--- src/rtl/peak_sorter.sv ---
// Keeps the three strongest distinct code-phase peaks from the accumulator maximum stream,
// merging adjacent phases, and posts one detect verdict against noise_floor x threshold.
module peak_sorter #(
  parameter int PEAK_NUM = 3,
  parameter int POS_W    = 10
) (
  input  logic             clk,
  input  logic             rst,
  input  logic             clear,
  input  logic             in_valid,
  input  logic [7:0]       in_amp,
  input  logic [3:0]       in_exp,
  input  logic [POS_W-1:0] in_pos,
  input  logic [2:0]       in_freq,
  input  logic [17:0]      noise_floor,
  input  logic [7:0]       threshold,
  input  logic             search_done,
  output logic [7:0]       peak_amp0,
  output logic [7:0]       peak_amp1,
  output logic [7:0]       peak_amp2,
  output logic [3:0]       peak_exp0,
  output logic [3:0]       peak_exp1,
  output logic [3:0]       peak_exp2,
  output logic [POS_W-1:0] peak_pos0,
  output logic [POS_W-1:0] peak_pos1,
  output logic [POS_W-1:0] peak_pos2,
  output logic [2:0]       peak_frq0,
  output logic [2:0]       peak_frq1,
  output logic [2:0]       peak_frq2,
  output logic [1:0]       peak_cnt,
  output logic             result_valid,
  output logic             detected,
  output logic             busy
);

  typedef struct packed {
    logic             vld;
    logic [22:0]      norm;
    logic [7:0]       amp;
    logic [3:0]       exp;
    logic [POS_W-1:0] pos;
    logic [2:0]       frq;
  } ent_t;

  typedef enum logic [1:0] {IDLE, COLLECT, DRAIN, DECIDE} state_t;

  localparam logic [POS_W:0] ONE = (POS_W+1)'(1);

  state_t                   state_q, state_d;
  ent_t                     s0_q, s0_d;
  ent_t [PEAK_NUM-1:0]      lst_q, lst_d;
  logic [3:0]               nf_exp_q, nf_exp_d;
  logic                     det_q, det_d;
  logic                     rv_q, rv_d;

  logic                     accept;
  logic [PEAK_NUM-1:0]      adj;
  logic [1:0]               rank, hole;
  logic                     rank_ok, mrg, drop;
  logic [26:0]              lhs;
  logic [40:0]              nf_sh, rhs;

  always_ff @(posedge clk or posedge rst) begin
    if (rst) begin
      state_q  <= IDLE;
      s0_q     <= '0;
      lst_q    <= '0;
      nf_exp_q <= '0;
      det_q    <= 1'b0;
      rv_q     <= 1'b0;
    end else begin
      state_q  <= state_d;
      s0_q     <= s0_d;
      lst_q    <= lst_d;
      nf_exp_q <= nf_exp_d;
      det_q    <= det_d;
      rv_q     <= rv_d;
    end
  end

  always_comb begin
    state_d = state_q;
    if (clear) state_d = COLLECT;
    else begin
      case (state_q)
        COLLECT: if (search_done) state_d = DRAIN;
        DRAIN:   state_d = DECIDE;
        DECIDE:  state_d = IDLE;
        default: state_d = state_q;
      endcase
    end
  end

  // S0: register the honoured candidate with its normalised magnitude
  always_comb begin
    accept   = in_valid && (state_q == COLLECT) && !clear;
    s0_d     = '0;
    nf_exp_d = clear ? 4'd0 : nf_exp_q;
    if (accept) begin
      s0_d.vld  = 1'b1;
      s0_d.norm = 23'(in_amp) << in_exp;
      s0_d.amp  = in_amp;
      s0_d.exp  = in_exp;
      s0_d.pos  = in_pos;
      s0_d.frq  = in_freq;
      nf_exp_d  = in_exp;
    end
  end

  // S1: rank is the first slot the candidate beats; hole is the slot vacated by the shift
  // (the merged entry, or the last slot which falls off)
  always_comb begin
    adj     = '0;
    rank    = '0;
    rank_ok = 1'b0;
    hole    = 2'(PEAK_NUM-1);
    mrg     = 1'b0;
    for (int k = 0; k < PEAK_NUM; k++)
      adj[k] = lst_q[k].vld &&
               (({1'b0, s0_q.pos} == {1'b0, lst_q[k].pos}) ||
                ({1'b0, s0_q.pos} == {1'b0, lst_q[k].pos} + ONE) ||
                ({1'b0, lst_q[k].pos} == {1'b0, s0_q.pos} + ONE));
    for (int j = PEAK_NUM-1; j >= 0; j--) begin
      if (!lst_q[j].vld || (lst_q[j].norm < s0_q.norm)) begin
        rank    = 2'(j);
        rank_ok = 1'b1;
      end
      if (adj[j]) begin
        hole = 2'(j);
        mrg  = 1'b1;
      end
    end
    drop = !s0_q.vld || (mrg ? (s0_q.norm <= lst_q[hole].norm) : !rank_ok);

    lst_d = lst_q;
    if (clear) lst_d = '0;
    else if (!drop) begin
      for (int j = 0; j < PEAK_NUM; j++)
        if (j == int'(rank)) lst_d[j] = s0_q;
      for (int j = 1; j < PEAK_NUM; j++)
        if ((j > int'(rank)) && (j <= int'(hole))) lst_d[j] = lst_q[j-1];
    end
  end

  always_comb begin
    lhs   = {lst_q[0].norm, 4'b0000};
    nf_sh = 41'(noise_floor) << nf_exp_q;
    rhs   = nf_sh * {33'b0, threshold};
    rv_d  = (state_q == DECIDE) && !clear;
    det_d = det_q;
    if (clear) det_d = 1'b0;
    else if (state_q == DECIDE) det_d = lst_q[0].vld && ({14'b0, lhs} >= rhs);
  end

  assign peak_amp0    = lst_q[0].amp;
  assign peak_amp1    = lst_q[1].amp;
  assign peak_amp2    = lst_q[2].amp;
  assign peak_exp0    = lst_q[0].exp;
  assign peak_exp1    = lst_q[1].exp;
  assign peak_exp2    = lst_q[2].exp;
  assign peak_pos0    = lst_q[0].pos;
  assign peak_pos1    = lst_q[1].pos;
  assign peak_pos2    = lst_q[2].pos;
  assign peak_frq0    = lst_q[0].frq;
  assign peak_frq1    = lst_q[1].frq;
  assign peak_frq2    = lst_q[2].frq;
  assign peak_cnt     = {1'b0, lst_q[0].vld} + {1'b0, lst_q[1].vld} + {1'b0, lst_q[2].vld};
  assign result_valid = rv_q;
  assign detected     = det_q;
  assign busy         = (state_q != IDLE);

endmodule

--- config.mk ---
export PLATFORM = ihp-sg13g2
export DESIGN_NAME = peak_sorter
export DESIGN_NICKNAME = d
export VERILOG_FILES = /design/src/rtl/peak_sorter.sv
export SDC_FILE = /design/constraint.sdc
export NUM_CORES = 1
export LEC_CHECK = 0
export BUFFER_PORTS_ARGS = -buffer_cell sg13g2_buf_2
export CAP_MARGIN = 20
export CORE_ASPECT_RATIO = 1.2
export CORE_MARGIN = 22
export CORE_UTILIZATION = 40
export CTS_CLUSTER_SIZE = 6
export DETAILED_ROUTE_END_ITERATION = 8
export PLACE_DENSITY = 0.58
export SYNTH_ARGS = -nofsm -noshare
export SYNTH_HDL_FRONTEND = slang
export SYNTH_SLANG_ARGS = --single-unit
--- constraint.sdc ---
create_clock -name clk -period 5.2 [get_ports clk]
set_input_delay 0.26 -clock clk [delete_from_list [all_inputs] [get_ports clk]]
set_output_delay 0.26 -clock clk [all_outputs]
set_load 0.005 [all_outputs]
Yosys cells after proc, flatten, opt, wreduce, memory -nomap -nowiden:

Cells that the tools add are included.

* register bits after elaboration: 204
* input port bits: 56
* output and inout bits: 80
* logic and storage cells: 129

* add/subtract/negate cells: 6
* multiply operators: 1
* $lt $le $gt $ge: 10
* eq/ne operators: 16
* shift operators: 2
* mux-type cells: 29
* reductions and logical operators: 37

Operator list (number)
* $mux W147: 2
* $mux W49: 6
* $bmux W49 S2: 1
* $lt A23 B23 Y1: 3
* $eq A10 B11 Y1: 6
* $mux W48: 1
* $add A10 B1 Y11 const B: 4
* $ge A27 B41 Y1: 1
* $mul A41 B8 Y41: 1
* $shl A18 B4 Y41: 1
* $eq A10 B10 Y1: 3
* $le A23 B23 Y1: 1
* $shl A8 B4 Y23: 1
* $mux W2: 7
* $logic_or A1 B1 Y1: 10
* $logic_and A1 B1 Y1: 9
* $mux W1: 9
* $mux W4: 2
* $reduce_and A2 Y1: 4
* $reduce_bool A2 Y1: 4
* $logic_not A1 Y1: 6
* $pmux W2 S3: 1
* $reduce_bool A3 Y1: 2
* $eq A2 B2 Y1 const A: 2
* 13 further kinds: 14

Depth between registers and ports, before layout:

Gate-level depths: netlist of run 1.

* depth after elaboration: 14
* depth in mapped cells: 37

Worst setup path after synthesis of run 1:

No wires, ideal clock.

* path type: reg-to-reg
* start point: register nf_exp_q[0]
* end point: register det_q (netlist: detected)
* arrival: 3890 ps
* required time: 5077 ps
* setup slack: 1187 ps
* cell stages (with the launch flop): 34
* buffers on the path: 7
* clock period less this slack: 4013 ps
* path through: dfrbpq_1 buf_8 buf_16 mux2_1 buf_4 mux4_1 buf_4 a22oi_1 buf_4 nand2b_1 xor2_1 xnor2_1 xor2_1 xnor2_1 xnor2_1 xor2_1 mux2_1 a221oi_1 a221oi_1 a21o_1 buf_1 a22oi_1 a21o_1 o21ai_1 buf_1 a21oi_1 o21ai_1 nor2b_1 o21ai_1 nor3_1 nor4_1 nand3_1 a21o_1 a21oi_1

* cells in the longest elaborated chain, start to end: 6

Ends and longest elaborated chain
* start, declared: line 52 `logic [3:0] nf_exp_q, nf_exp_d;`
* start signal, assigned: line 75 `nf_exp_q <= nf_exp_d;`
* $shl A18 B4 Y41: line 147 `nf_sh = 41'(noise_floor) << nf_exp_q;`
* $mul A41 B8 Y41: line 148 `rhs = nf_sh * {33'b0, threshold};`
* $ge A27 B41 Y1: line 152 `else if (state_q == DECIDE) det_d = lst_q[0].vld && ({14'b0, lhs} >= rhs);`
* $logic_and A1 B1 Y1: line 152
* $mux W1: line 152
* $mux W1: line 151 `if (clear) det_d = 1'b0;`
* end signal, assigned: line 76 `det_q <= det_d;`
* end, declared: line 53 `logic det_q, det_d;`

No other way between the ends. The select of a mux whose other input is x is not followed.
A chain may end at the register's enable or synchronous reset.

Worst setup path after layout of run 1:

Same ends and word-level chain as after synthesis.

==> results of run 1 <==
==> kinds of logic after synthesis <==
family,share of synthesized area
flops,0.200
buf+inv,0.119
xor+xnor,0.130
mux,0.0788
simple gates,0.276
compound gates,0.197
==> where the power goes <==
part / internal [mW] / switching [mW]
Combinational: 1.71 / 2.44
Sequential: 2.19 / 0.0344
Clock: 1.37 / 0.594
==> final cells by class <==
class | count | area (sq um) | area share
multi-input combinational | 3207 | 34200 | 0.668
inverter | 191 | 1050 | 0.0205
sequential | 204 | 9990 | 0.195
clock buffer | 49 | 2220 | 0.0434
timing repair buffer | 463 | 3740 | 0.0731
==> cells in the mapped netlist (2+ instances only) <==
cell	count	area [sq um]
buf_2	74	671
nand3_1	149	1350
buf_8	11	259
mux2_1	184	3340
buf_1	475	3450
xnor2_1	338	4910
a22oi_1	146	1580
a21o_1	97	1230
nand2b_1	83	753
and3_2	4	50.8
a21oi_1	271	2460
or2_1	50	454
and2_1	147	1330
dfrbpq_1	204	9990
and3_1	28	356
nand2_2	2	21.8
xor2_1	112	1630
nor4_1	28	305
and4_1	19	276
nand2_1	540	3920
or4_1	7	102
nand4_1	54	588
o21ai_1	337	3060
nor4_2	2	43.5
a221oi_1	99	1440
or3_1	21	267
inv_1	189	1030
nand3b_1	48	610
mux4_1	16	610
nor3_2	3	49.0
nor2b_1	91	826
nor2_1	251	1820
nor3_1	73	662
a21oi_2	4	58.1
buf_4	33	479
==> flip-flops by register name, summed over array words and instances (netlist names), 4 cells and up <==
name / cells
peak_pos1: 10
lst_q: 49
peak_amp2: 8
nf_exp_q: 4
lhs: 23
peak_exp2: 4
peak_exp0: 4
peak_exp1: 4
s0_q: 49
peak_amp1: 8
peak_amp0: 8
peak_pos0: 10
peak_pos2: 10
==> stage by stage <==
stage	hold WS [ns]	cells	instance area, sq um	util
after floorplan	0.280	4196	50100	-
after global placement	0.297	4046	48800	0.392
after detailed placement	0.297	4046	48800	0.392
after CTS	0.0660	4095	51000	0.410
after global routing	0.0723	4114	51200	0.411
final	0.141	4114	51200	0.411
==> worst reg2reg max path, delay by kind of cell, from the launching register on <==
kind | cells | stage delay [ns]
flip-flops | 1 | 0.26
multiplexers | 1 | 0.17
AND/OR/NAND/NOR | 7 | 0.96
buffers and inverters | 5 | 0.70
AO/OA/AOI/OAI | 17 | 2.60
==> layer usage <==
layer	global-route usage	vias to the layer above	share of wire
Metal1	-	14048	-
Metal2	0.239	12547	0.52
Metal3	0.144	847	0.42
Metal4	0.00518	4	0.058
Metal5	0	-	0.000043
==> how the worst max path moves through the flow <==
| stage | startpoint | end | slack, ns | cells after the start |
|---|---|---|---|---|
| 2_1_floorplan | nf_exp_q[0] | detected | 1.19 | 33 |
| 3_3_place_gp | nf_exp_q[0] | detected | 0.35 | 30 |
| 3_5_place_dp | nf_exp_q[0] | detected | 0.26 | 30 |
| 4_1_cts | nf_exp_q[0] | detected | 0.24 | 30 |
| 5_1_grt | nf_exp_q[0] | detected | -0.006 | 29 |
| 6_report | nf_exp_q[0] | detected | 0.39 | 30 |
==> placed cells by master, fill, tap and decap left out, types with 99 or more instances in the layout <==
| cell | synthesis | layout |
|---|---|---|
| a221oi_1 | 99 | 99 |
| and2_1 | 147 | 147 |
| nand3_1 | 149 | 149 |
| a22oi_1 | 146 | 146 |
| a21oi_1 | 271 | 271 |
| o21ai_1 | 337 | 337 |
| buf_1 | 475 | 291 |
| mux2_1 | 184 | 184 |
| buf_2 | 74 | 163 |
| xnor2_1 | 338 | 338 |
| nor2_1 | 251 | 250 |
| nand2_1 | 540 | 540 |
| xor2_1 | 112 | 112 |
| inv_1 | 189 | 189 |
| dfrbpq_1 | 204 | 204 |
==> repair_timing <==
action                                  4_1_cts  5_1_grt
endpoints found under the setup margin        0        1
setup buffers                                 0       19
gates resized for setup                       0        5
==> impl.org, run 1 <==
** Run status
- Outcome :: finished clean

** Worst setup path
- Reg-to-reg slack, setup :: approximately 0.39 ns
- Crit start category :: register
- Start of the worst register-to-register path :: nf_exp_q[0]
- The cell family contributing the most delay on the critical path is compound AO/OA/AOI/OAI gates.
- At the worst endpoint, the arrival time is 4.96 ns.
- Standard cell with the maximum stage delay on the critical path :: a221oi_1
- The critical path contains buffers and inverters numbering 5 combined.
- Delay of the slowest critical-path stage :: 0.30 ns
- Worst Path Max Fanout :: 7
- The worst register-to-register path has a depth of 30.
- Endpoint of the lowest-slack register-to-register path :: detected
- Worst Path Class, Setup :: reg -> reg
- Most Frequent Cell on Critical Path :: o21ai_1
- The worst setup path is captured at a register.
- Data required time at the worst endpoint :: 5.36 ns

** Pwr
- Leak pwr :: 4770 nW
- IR analysis of the VDD net gives a maximum drop of 4790 uV.
- In this run the power density over the cells is approximately 160 nW/um^2.
- Total power after layout :: 8.34 mW

** STA
- Worst slew margin :: 0.785
- The clock arrives with 0.0170 ns of skew.
- Number of max-fanout violations in the final report :: 0
- Derived from the worst setup path, the maximum achievable clock frequency is 0.208 GHz.
- At the pin with the least slew margin, the transition time is 0.538 ns.
- Setup violations remaining at the end of the flow were counted as 0.
- In the finished design, the share of the clock period the worst path needs comes to 0.924.
- The worst path in the final design needs a cycle of 4.81 ns, including I/O delays and setup.
- Total count of max-transition violations in the final report :: 0
- Number of endpoints with negative hold slack in the final report :: 0
- Post-route setup TNS :: 0 ns
- The worst path meets setup with 0.394 ns of slack.

** GRT
- Wire length of the first global-routing pass :: 179000 microns
- Entering global routing, the biggest net connects 9 pins.
- Vias in the first global route :: 26679
- In the global route stage, overall resource usage came out at 0.0946.
- Number of antenna violations at the first check in global routing :: 0
- Overflow left after global routing :: 0

** Routing
- In the routed design, unresolved DRC markers number 0.
- First-iteration detailed-routing DRC count :: 1685
- After detailed routing, the wire length on Metal2 is 61000 microns.
- Wires add up to 117000 microns.
- Metal4 WL :: between 6000 and 7000 microns
- The routed design uses around 50000 microns of Metal3 wire.
- Number of detailed-routing iterations run before antenna repair :: 5
- Via density per instance :: 6.67
- Via total after detailed routing :: between 20000 and 30000
- The count of nets left with antenna violations once routing finished came out at 0.
- Dividing the detail-routed wire length by the instance count gives 28.5 microns.

** Clocking
- TritonCTS built the clock tree.
- Maximum level of the CTS H-tree :: 3
- Buffers inserted during clock tree synthesis total 43.
- Hold repair after CTS inserted 0 buffers.
- Max Buffers Root-to-Sink :: 3
- Clock root buffer master :: buf_16
- The tree built by TritonCTS fans out to 204 sinks.
- Latest clock arrival within the worst-skew pair :: 0.28 ns
- After clock tree synthesis, the clock-pin slew on the worst setup and hold paths is ~0.03 ns.

** Floorplanning
- Die area :: 158000 sq um
- Die Y :: 432 microns
- 136 I/O pins were placed.
- Rows :: ~100
- The region available for standard cell placement spans 124000 sq um.
- The flow inserted 0 tap cells.
- Die Width :: 367 microns
- Initial core utilization :: 0.403

** Min path
- Hold Path Sink :: s0_q[10]
- Hold path start :: in_pos[7]
- Worst hold path depth :: 2
- Path category of the worst min-delay check :: in -> reg

** Place
- The congestion estimate from routability-driven global placement came to 0.496.
- Before CTS, the worst setup slack after placement is 0.256 ns.
- Detailed placement HPWL :: 97000 microns
- Input/output buffers :: around 140

** Logic synthesis
- Number of warnings reported in the yosys synthesis log :: 1
- Among all flip-flop cells after synthesis, the most frequent one is dfrbpq_1.
- Summing every instance area after synthesis gives ~50000 sq um.
- In this run, synthesis produced a sequential element count of 204.
- Library cells used by synthesis :: between 40 and 50
- Of the synthesized area, sequential elements account for 0.200.
- Synthesis produced a netlist whose cell count is 4196.
- Each instance of the synthesized netlist takes up on average roughly 12 sq um.
- Net count after synthesis :: 4252

** Finish
- Antenna Diode Count :: 0
- Total number of nets in the final design :: 4166
- Share of final-layout standard cells stronger than drive strength 1 :: 0.0593
- Layout overhead on the synthesized area :: 2.17%
- Fill cells :: just over 8000

** Job
- Across the run, the number of max-cap violations was 0.
(Power assumes the default switching activity.)
==> run 2, diff against run 1 <==
--- a/config.mk
+++ b/config.mk
@@ -7,12 +7,13 @@
 export LEC_CHECK = 0
 export BUFFER_PORTS_ARGS = -buffer_cell sg13g2_buf_2
 export CAP_MARGIN = 20
-export CORE_ASPECT_RATIO = 1.2
+export CELL_PAD_IN_SITES_DETAIL_PLACEMENT = 1
+export CELL_PAD_IN_SITES_GLOBAL_PLACEMENT = 1
 export CORE_MARGIN = 22
 export CORE_UTILIZATION = 40
 export CTS_CLUSTER_SIZE = 6
 export DETAILED_ROUTE_END_ITERATION = 8
-export PLACE_DENSITY = 0.58
+export PLACE_DENSITY = 0.72
 export SYNTH_ARGS = -nofsm -noshare
 export SYNTH_HDL_FRONTEND = slang
 export SYNTH_SLANG_ARGS = --single-unit
==> run 2 against run 1 <==
Effect of this change:
- maximum frequency rose by 0.11%
- final cell count rose by 0.88%
- clock skew fell by 0.0010 ns
- cell area rose by 0.58%
- wire length rose by 9.1%
- worst setup slack improved by 0.0052 ns
- power rose by 2.2%
- clock-buffer cell count did not move
- clock power barely moved
- critical path type unchanged
- highest routed layer unchanged
==> impl.org, run 2 (synthesis results as in run 1) <==
** Finish
- Most used cells in the layout excluding fill and tap cells :: 539 x nand2_1, 338 x xnor2_1, 337 x o21ai_1, 323 x buf_1, 268 x a21oi_1
- Relative to the synthesized area, the layout overhead comes to 2.76%.
- Total number of nets in the final design :: 4202 (+0.86%)
- Share of final-layout standard cells stronger than drive strength 1 :: 0.0610 (+0.00165)
- Final cell count without fillers :: 4150 (+0.88%)
- Antenna Diode Count :: 0 (unchanged)
- Post-route design area :: 51500 sq um (+0.58%)
- Most common cell after layout, fill and taps aside :: nand2_1

** Place
- The cell area reported after detailed placement was 48800 sq um (about the same).
- GPL Wtd Cong :: 0.514 (+3.8%)
- The number of cells after detailed placement came to 4052 (+0.15%).
- The detailed placer's ending HPWL came to 105000 microns (+8.1%).
- Input/output buffers :: 135 (unchanged)

** Floorplanning
- The cell row count is 93 (-8.8%).
- Number of ports placed on the die boundary :: 136 (unchanged)
- The vertical die dimension was 398 microns (-7.8%).
- The placeable core area is 124000 sq um (about the same).
- The die area came to 158000 sq um (about the same).
- The starting utilization of the core area was 0.403 (about the same).
- Tap cell count :: 0 (unchanged)
- The die width came to 398 microns (+8.4%).

** STA
- Minimum clock period after layout :: 4.80 ns (-0.00519 ns)
- The final number of setup-violating endpoints came to 0 (unchanged).
- Clk_skew :: 0.0160 ns (-0.00104 ns)
- Smallest hold slack :: 0.133 ns (-0.00820 ns)
- Fraction of the cycle the final worst path needs :: 0.923 (-0.000998)
- The number of max-slew violations in the final report came to 0 (unchanged).
- Number of max-fanout violations in the final report :: 0 (unchanged)
- Number of endpoints with negative hold slack in the final report :: 0 (unchanged)
- The headroom to the max-slew limit is 0.778 (-0.00769).
- The final-layout setup total negative slack came to 0 ns (unchanged).
- Transition at the pin with the smallest max-transition slack :: 0.557 ns (+0.0193 ns)
- F_max :: 0.208 GHz (+0.11%)

** Pwr
- Total power after layout :: 8.53 mW (+2.2%)
- The power share of the clock group is 0.231 (-0.005).
- The total power density per cell area was 166 nW/um^2 (+1.6%).
- Part of the power in combinational logic :: 0.508 (+0.010)
- The share of total power in sequential cells is 0.261 (-0.006).
- Net switching power :: 3.20 mW (+4.2%)
- The worst vdd rail ir drop came to 10900 uV (+130%).
- Leak pwr :: 4380 nW (-8.2%)
- The switching share of power came to 0.375 (+0.00731).
- The internal power consumption came to 5.32 mW (+1.0%).

** Routing
- The final routed wire length divided by cell count came to 30.9 microns (+8.2%).
- Metal2 Wirelength :: 64500 microns (+5.8%)
- Highest metal used :: Metal5
- Number of detailed-routing iterations run before antenna repair :: 6 (+1)
- The routed via count divided by cell count came to 6.73 (+0.93%).
- Antenna-violating nets left :: 0 (unchanged)
- Metal4 WL :: 4650 microns (-32%)
- Overall routed net length :: 128000 microns (+9.1%)
- Routed wl Metal3 :: 59000 microns (+19%)
- The number of DRC violations after detailed routing came to 0 (unchanged).
- The total number of vias came to 27944 (+1.8%).
- The detailed router's first-iteration violation count came to 1525 (-9.5%).

** Clocking
- The depth of the CTS H-tree is 3 (unchanged).
- Latest clock arrival within the worst-skew pair :: 0.28 ns (about the same)
- Clock buffers created by TritonCTS :: 43 (unchanged)
- Clock tree from TritonCTS :: done
- Max Buffers Root-to-Sink :: 3 (unchanged)
- Clock transition at the registers of the reported paths :: 0.03 ns (about the same)
- Clock tree synthesis selected as its root buffer the cell buf_16.
- The total number of clock tree sinks was 204 (unchanged).

** GRT
- The aggregate global-route resource usage came to 0.102 (+0.00740).
- Number of antenna violations at the first check in global routing :: 2 (+2)
- Overflow left after global routing :: 0 (unchanged)
- The wire length of the first global-routing pass was 196000 microns (+9.7%).
- The number of global-route vias before repair came to 28865 (+8.2%).
- Largest net degree at the start of global routing :: 9 (unchanged)

** Min path
- The worst hold path belongs to the class in -> reg.

** Run status
- The flow ran to the end, and the final reports show no timing, DRC or antenna violations.

** Worst setup path
- Following the worst setup path forward leads to its endpoint at detected.
- The worst setup path is of the reg -> reg kind.
- Start of the worst register-to-register path :: nf_exp_q[0]
- Data required time at the worst endpoint :: 5.35 ns (about the same)
- Standard cell with the maximum stage delay on the critical path :: mux4_1
- The arrival time at the worst endpoint came to 4.95 ns (about the same).
- The maximum fanout count along the critical path is 8 (+1).
- The count of cells along the worst register-to-register path was 28 (-6.7%).
- Reg-to-reg slack, setup :: 0.40 ns (about the same)
- The worst setup path is captured at a register.
- Tracing the worst setup path back leads to its startpoint at nf_exp_q[0].
- Crit start category :: register
- Endpoint of the lowest-slack register-to-register path :: detected
- Delay of the slowest critical-path stage :: 0.26 ns (-0.04 ns)

** Job
- The number of violations of the max-capacitance limit is 0 (unchanged).
## run 2: layer usage
metal | vias up | global-route usage
Metal1 | 14099 | -
Metal2 | 13227 | 0.242
Metal3 | 611 | 0.171
Metal4 | 7 | 0.00193
Metal5 | - | 0
## run 2: power by group through the flow
| stage | clock network, mW | registers (mW) | logic [mW] |
|---|---|---|---|
| after floorplan | 0 | 2.24 | 3.52 |
| after global placement | 0 | 2.24 | 4.05 |
| after detailed placement | 0 | 2.24 | 4.14 |
| after CTS | 1.98 | 2.23 | 4.16 |
| after global routing | 2.04 | 2.23 | 4.82 |
| final | 1.97 | 2.23 | 4.33 |
## run 2: stage by stage
stage / worst slack, ns / utilization
6_report: 0.399 / 0.414
5_1_grt: -0.0351 / 0.414
2_1_floorplan: 1.19 / -
4_1_cts: 0.186 / 0.410
3_5_place_dp: 0.220 / 0.392
3_3_place_gp: 0.362 / 0.392
## run 2: cell type report
cell class	instances	area [sq um]
Fill cell	9350	72900
Multi-Input combinational cell	3207	34200
Sequential cell	204	9990
Timing Repair Buffer	499	4020
Clock buffer	49	2220
Inverter	191	1050
## run 2: worst min path at each step
stage,start,endpoint,slack [ns],cells past startpoint
after detailed placement,peak_amp2[4],peak_amp2[4],0.29,2
after CTS,in_pos[2],s0_q[5],0.08,2
after global routing,in_pos[5],s0_q[8],0.07,2
after floorplan,peak_frq2[0],peak_frq2[0],0.28,2
after global placement,peak_amp2[5],peak_amp2[5],0.29,2
final,in_pos[7],s0_q[10],0.13,2
## run 2: what timing repair did
action                     in CTS  in global routing
setup buffers                   0                 49
hold buffers                    0                  0
gates resized for setup         0                 14
setup endpoints to repair       0                  1
hold endpoints to repair        0                  0
## run 2: critical path: cells and delay by family (launching register included)
kind / cells / cell delay [ns]
AO/OA/AOI/OAI: 9 / 1.27
XOR/XNOR: 5 / 1.00
buffers and inverters: 4 / 0.68
flip-flops: 1 / 0.22
multiplexers: 2 / 0.50
AND/OR/NAND/NOR: 8 / 1.02
==> run 3, diff against run 2 <==
==> constraint.sdc (replaced) <==
create_clock -name clk -period 4.94 [get_ports clk]
set_input_delay 0.247 -clock clk [delete_from_list [all_inputs] [get_ports clk]]
set_output_delay 0.247 -clock clk [all_outputs]
set_load 0.005 [all_outputs]
==> run 3 against run 2 <==
Effect of this change:
- clock-buffer cell count stayed put
- final cell count up 0.58%
- largest cell class unchanged
- power is 5.5% higher
- critical endpoint unchanged
- sequential cell count unchanged
- die area unchanged
- maximum frequency is 2.7% higher
==> impl.org, run 3 (synthesis results as in run 1) <==
** Worst setup path
- Endpoint class of the critical path :: register
- Delay of the slowest critical-path stage :: 0.33 ns (+0.07 ns)
- Grouping stages by cell kind, the critical path spends the most delay in compound AO/OA/AOI/OAI gates.
- Arrival time reported for the critical path endpoint :: 4.82 ns (-0.13 ns)
- The worst path required time is 5.09 ns (-0.26 ns).
- Crit start category :: register
- Worst Path Class, Setup :: reg -> reg
- Most Frequent Cell on Critical Path :: xnor2_1
- Standard cell with the maximum stage delay on the critical path :: dfrbpq_1
- The maximum fanout count along the critical path is 8 (unchanged).
- Number of buffers and inverters on the critical path :: 6 (+2)

** Place
- The routability-driven placement congestion ratio was 0.519 (+1.0%).
- Detailed placement HPWL :: 106000 microns (+0.73%)
- The minimum setup slack after placement came to 0.000986 ns (-0.219 ns).
- The count of input and output buffers is 135 (unchanged).

** STA
- F_max :: 0.214 GHz (+2.7%)
- Smallest hold slack :: 0.126 ns (-0.00723 ns)
- Number of max-fanout violations in the final report :: 0 (unchanged)
- The slew of the pin with the lowest slew margin is 0.586 ns (+0.0289 ns).
- The number of max-slew violations in the final report is 0 (unchanged).
- Minimum clock period after layout :: 4.67 ns (-0.127 ns)
- Worst slew margin :: 0.766 (-0.0115)
- The worst setup slack after layout was 0.266 ns (-0.133 ns).
- Number of endpoints with negative hold slack in the final report :: 0 (unchanged)
- Setup violators final :: 0 (unchanged)
- The final-layout setup total negative slack came to 0 ns (unchanged).
- The share of the clock period used by the worst path after layout was 0.946 (+0.0229).
- Clk_skew :: 0.0123 ns (-0.00362 ns)
- Setup repair after global routing missed its margin :: true

** Finish
- The post-layout net count is 4226 (+0.57%).
- The area used by sequential logic in the layout came to 10000 sq um (about the same).
- Most common cell after layout, fill and taps aside :: nand2_1
- Final Util :: 0.416 (+0.00187)
- Area used by multi-input combinational logic :: 34200 sq um (about the same)
- Antenna Diode Count :: 0 (unchanged)
- In the layout the commonest cells are 537 x nand2_1, 338 x xnor2_1, 338 x buf_1, 337 x o21ai_1, 269 x a21oi_1.
- The proportion of layout cells with a drive suffix above 1 is 0.0647 (+0.00372).
- Layout overhead on the synthesized area :: 3.22%
- Fill cells :: 9347 (-0.032%)

** Pwr
- Part of the total power dissipated in the clock network :: 0.229 (-0.002)
- The share of total power in sequential cells is 0.261 (about the same).
- Cell area power density :: 174 nW/um^2 (+5.1%)
- The combinational group share of total power came to 0.510 (+0.002).
- The internal power consumption is 5.62 mW (+5.5%).
- Max rail drop VDD :: 7670 uV (-30%)
- The power dissipated by switching net loads is 3.38 mW (+5.6%).
- The switching share of power is 0.375 (about the same).
- The reported leakage power came to 4360 nW (-0.35%).

** Routing
- Via density per instance :: 6.72 (-0.16%)
- The total length of routed wires is 128000 microns (about the same).
- Post-route DRC :: 0 (unchanged)
- The total number of vias was 28062 (+0.42%).
- Number of detailed-routing iterations run before antenna repair :: 5 (-1)
- Antenna-violating nets left :: 0 (unchanged)
- The final routed wire length divided by cell count is 30.7 microns (-0.62%).
- The detailed router's first-iteration violation count came to 1496 (-1.9%).

** GRT
- The wire length of the first global-routing pass came to 196000 microns (-0.15%).
- Vias in the first global route :: 28641 (-0.78%)
- The initial antenna violation count came to 2 (unchanged).
- Overflow left after global routing :: 0 (unchanged)
- GR Util All Layers :: 0.101 (-0.000582)
- The largest net degree at the start of global routing was 9 (unchanged).

** Min path
- In this run the worst hold path is classified as in -> reg.

** Clocking
- The tree is rooted in a buf_16.
- The depth of the CTS H-tree came to 3 (unchanged).
- Latest clock arrival within the worst-skew pair :: 0.27 ns (about the same)
- Max Buffers Root-to-Sink :: 3 (unchanged)
- Clock transition at the registers of the reported paths :: 0.03 ns (about the same)
- Number of sinks handled by clock tree synthesis :: 204 (unchanged)
- TritonCTS built the clock tree.
- Clock buffers created by TritonCTS :: 43 (unchanged)
- The quantity of hold-fixing buffers added after cts was 0 (unchanged).

** Floorplanning
- The starting utilization of the core area is 0.403 (unchanged).
- Die area :: 158000 sq um (unchanged)
- Rows :: 93 (unchanged)
- Tap cell count :: 0 (unchanged)
- Core ar. :: 124000 sq um (unchanged)
- The top-level port count came to 136 (unchanged).
- The die width is 398 microns (unchanged).
- The vertical die dimension is 398 microns (unchanged).

** Job
- The number of violations of the max-capacitance limit is 0 (unchanged).

** Run status
- The run finished with clean final reports.
run 3: changes by cell type in the layout (fill, tap and decap cells not counted), sizes merged:
cell  previous run  this run
buf            548       572
run 3: final cells by class:
cell class	count	share of cell area
multi-input combinational	3207	0.662
timing repair buffer	523	0.0817
sequential	204	0.193
inverter	191	0.0202
clock buffer	49	0.0430
run 3: worst paths after layout:
path,start,endpoint,slack [ns],depth (start not counted)
max in group asynchronous,rst,lst_q[94],3.31,7
min reg2reg,peak_amp2[1],peak_amp2[1],0.30,2
max reg2reg,nf_exp_q[3],detected,0.27,30
min,in_pos[6],s0_q[9],0.13,2
max,nf_exp_q[3],detected,0.27,30
min in group asynchronous,rst,peak_amp1[3],0.38,2
run 3: timing repair:
item	CTS	global route
setup buffers	0	52
pin swaps	0	28
hold endpoints to repair	0	0
endpoints found under the setup margin	1	106
gates resized for setup	1	25
run 3: metal layers:
layer	up-vias	wire, microns	GRT usage
Metal1	14162	-	-
Metal5	-	17	0
Metal4	4	4630	0.00381
Metal2	13272	65200	0.243
Metal3	624	58300	0.166
run 3: metrics by stage:
step	total power, mW	cells	instance area, sq um
4_1_cts	8.86	4122	51200
3_3_place_gp	6.69	4073	49000
2_1_floorplan	6.06	4196	50100
3_5_place_dp	6.79	4073	49000
5_1_grt	9.59	4174	51700
6_report	9.00	4174	51700
run 3: power by group through the flow:
stage	Sequential [mW]	Clock [mW]	Combinational [mW]
floorplan	2.35	0	3.71
global placement	2.36	0	4.33
detailed placement	2.36	0	4.43
CTS	2.34	2.08	4.44
global route	2.35	2.14	5.10
finish	2.34	2.06	4.59
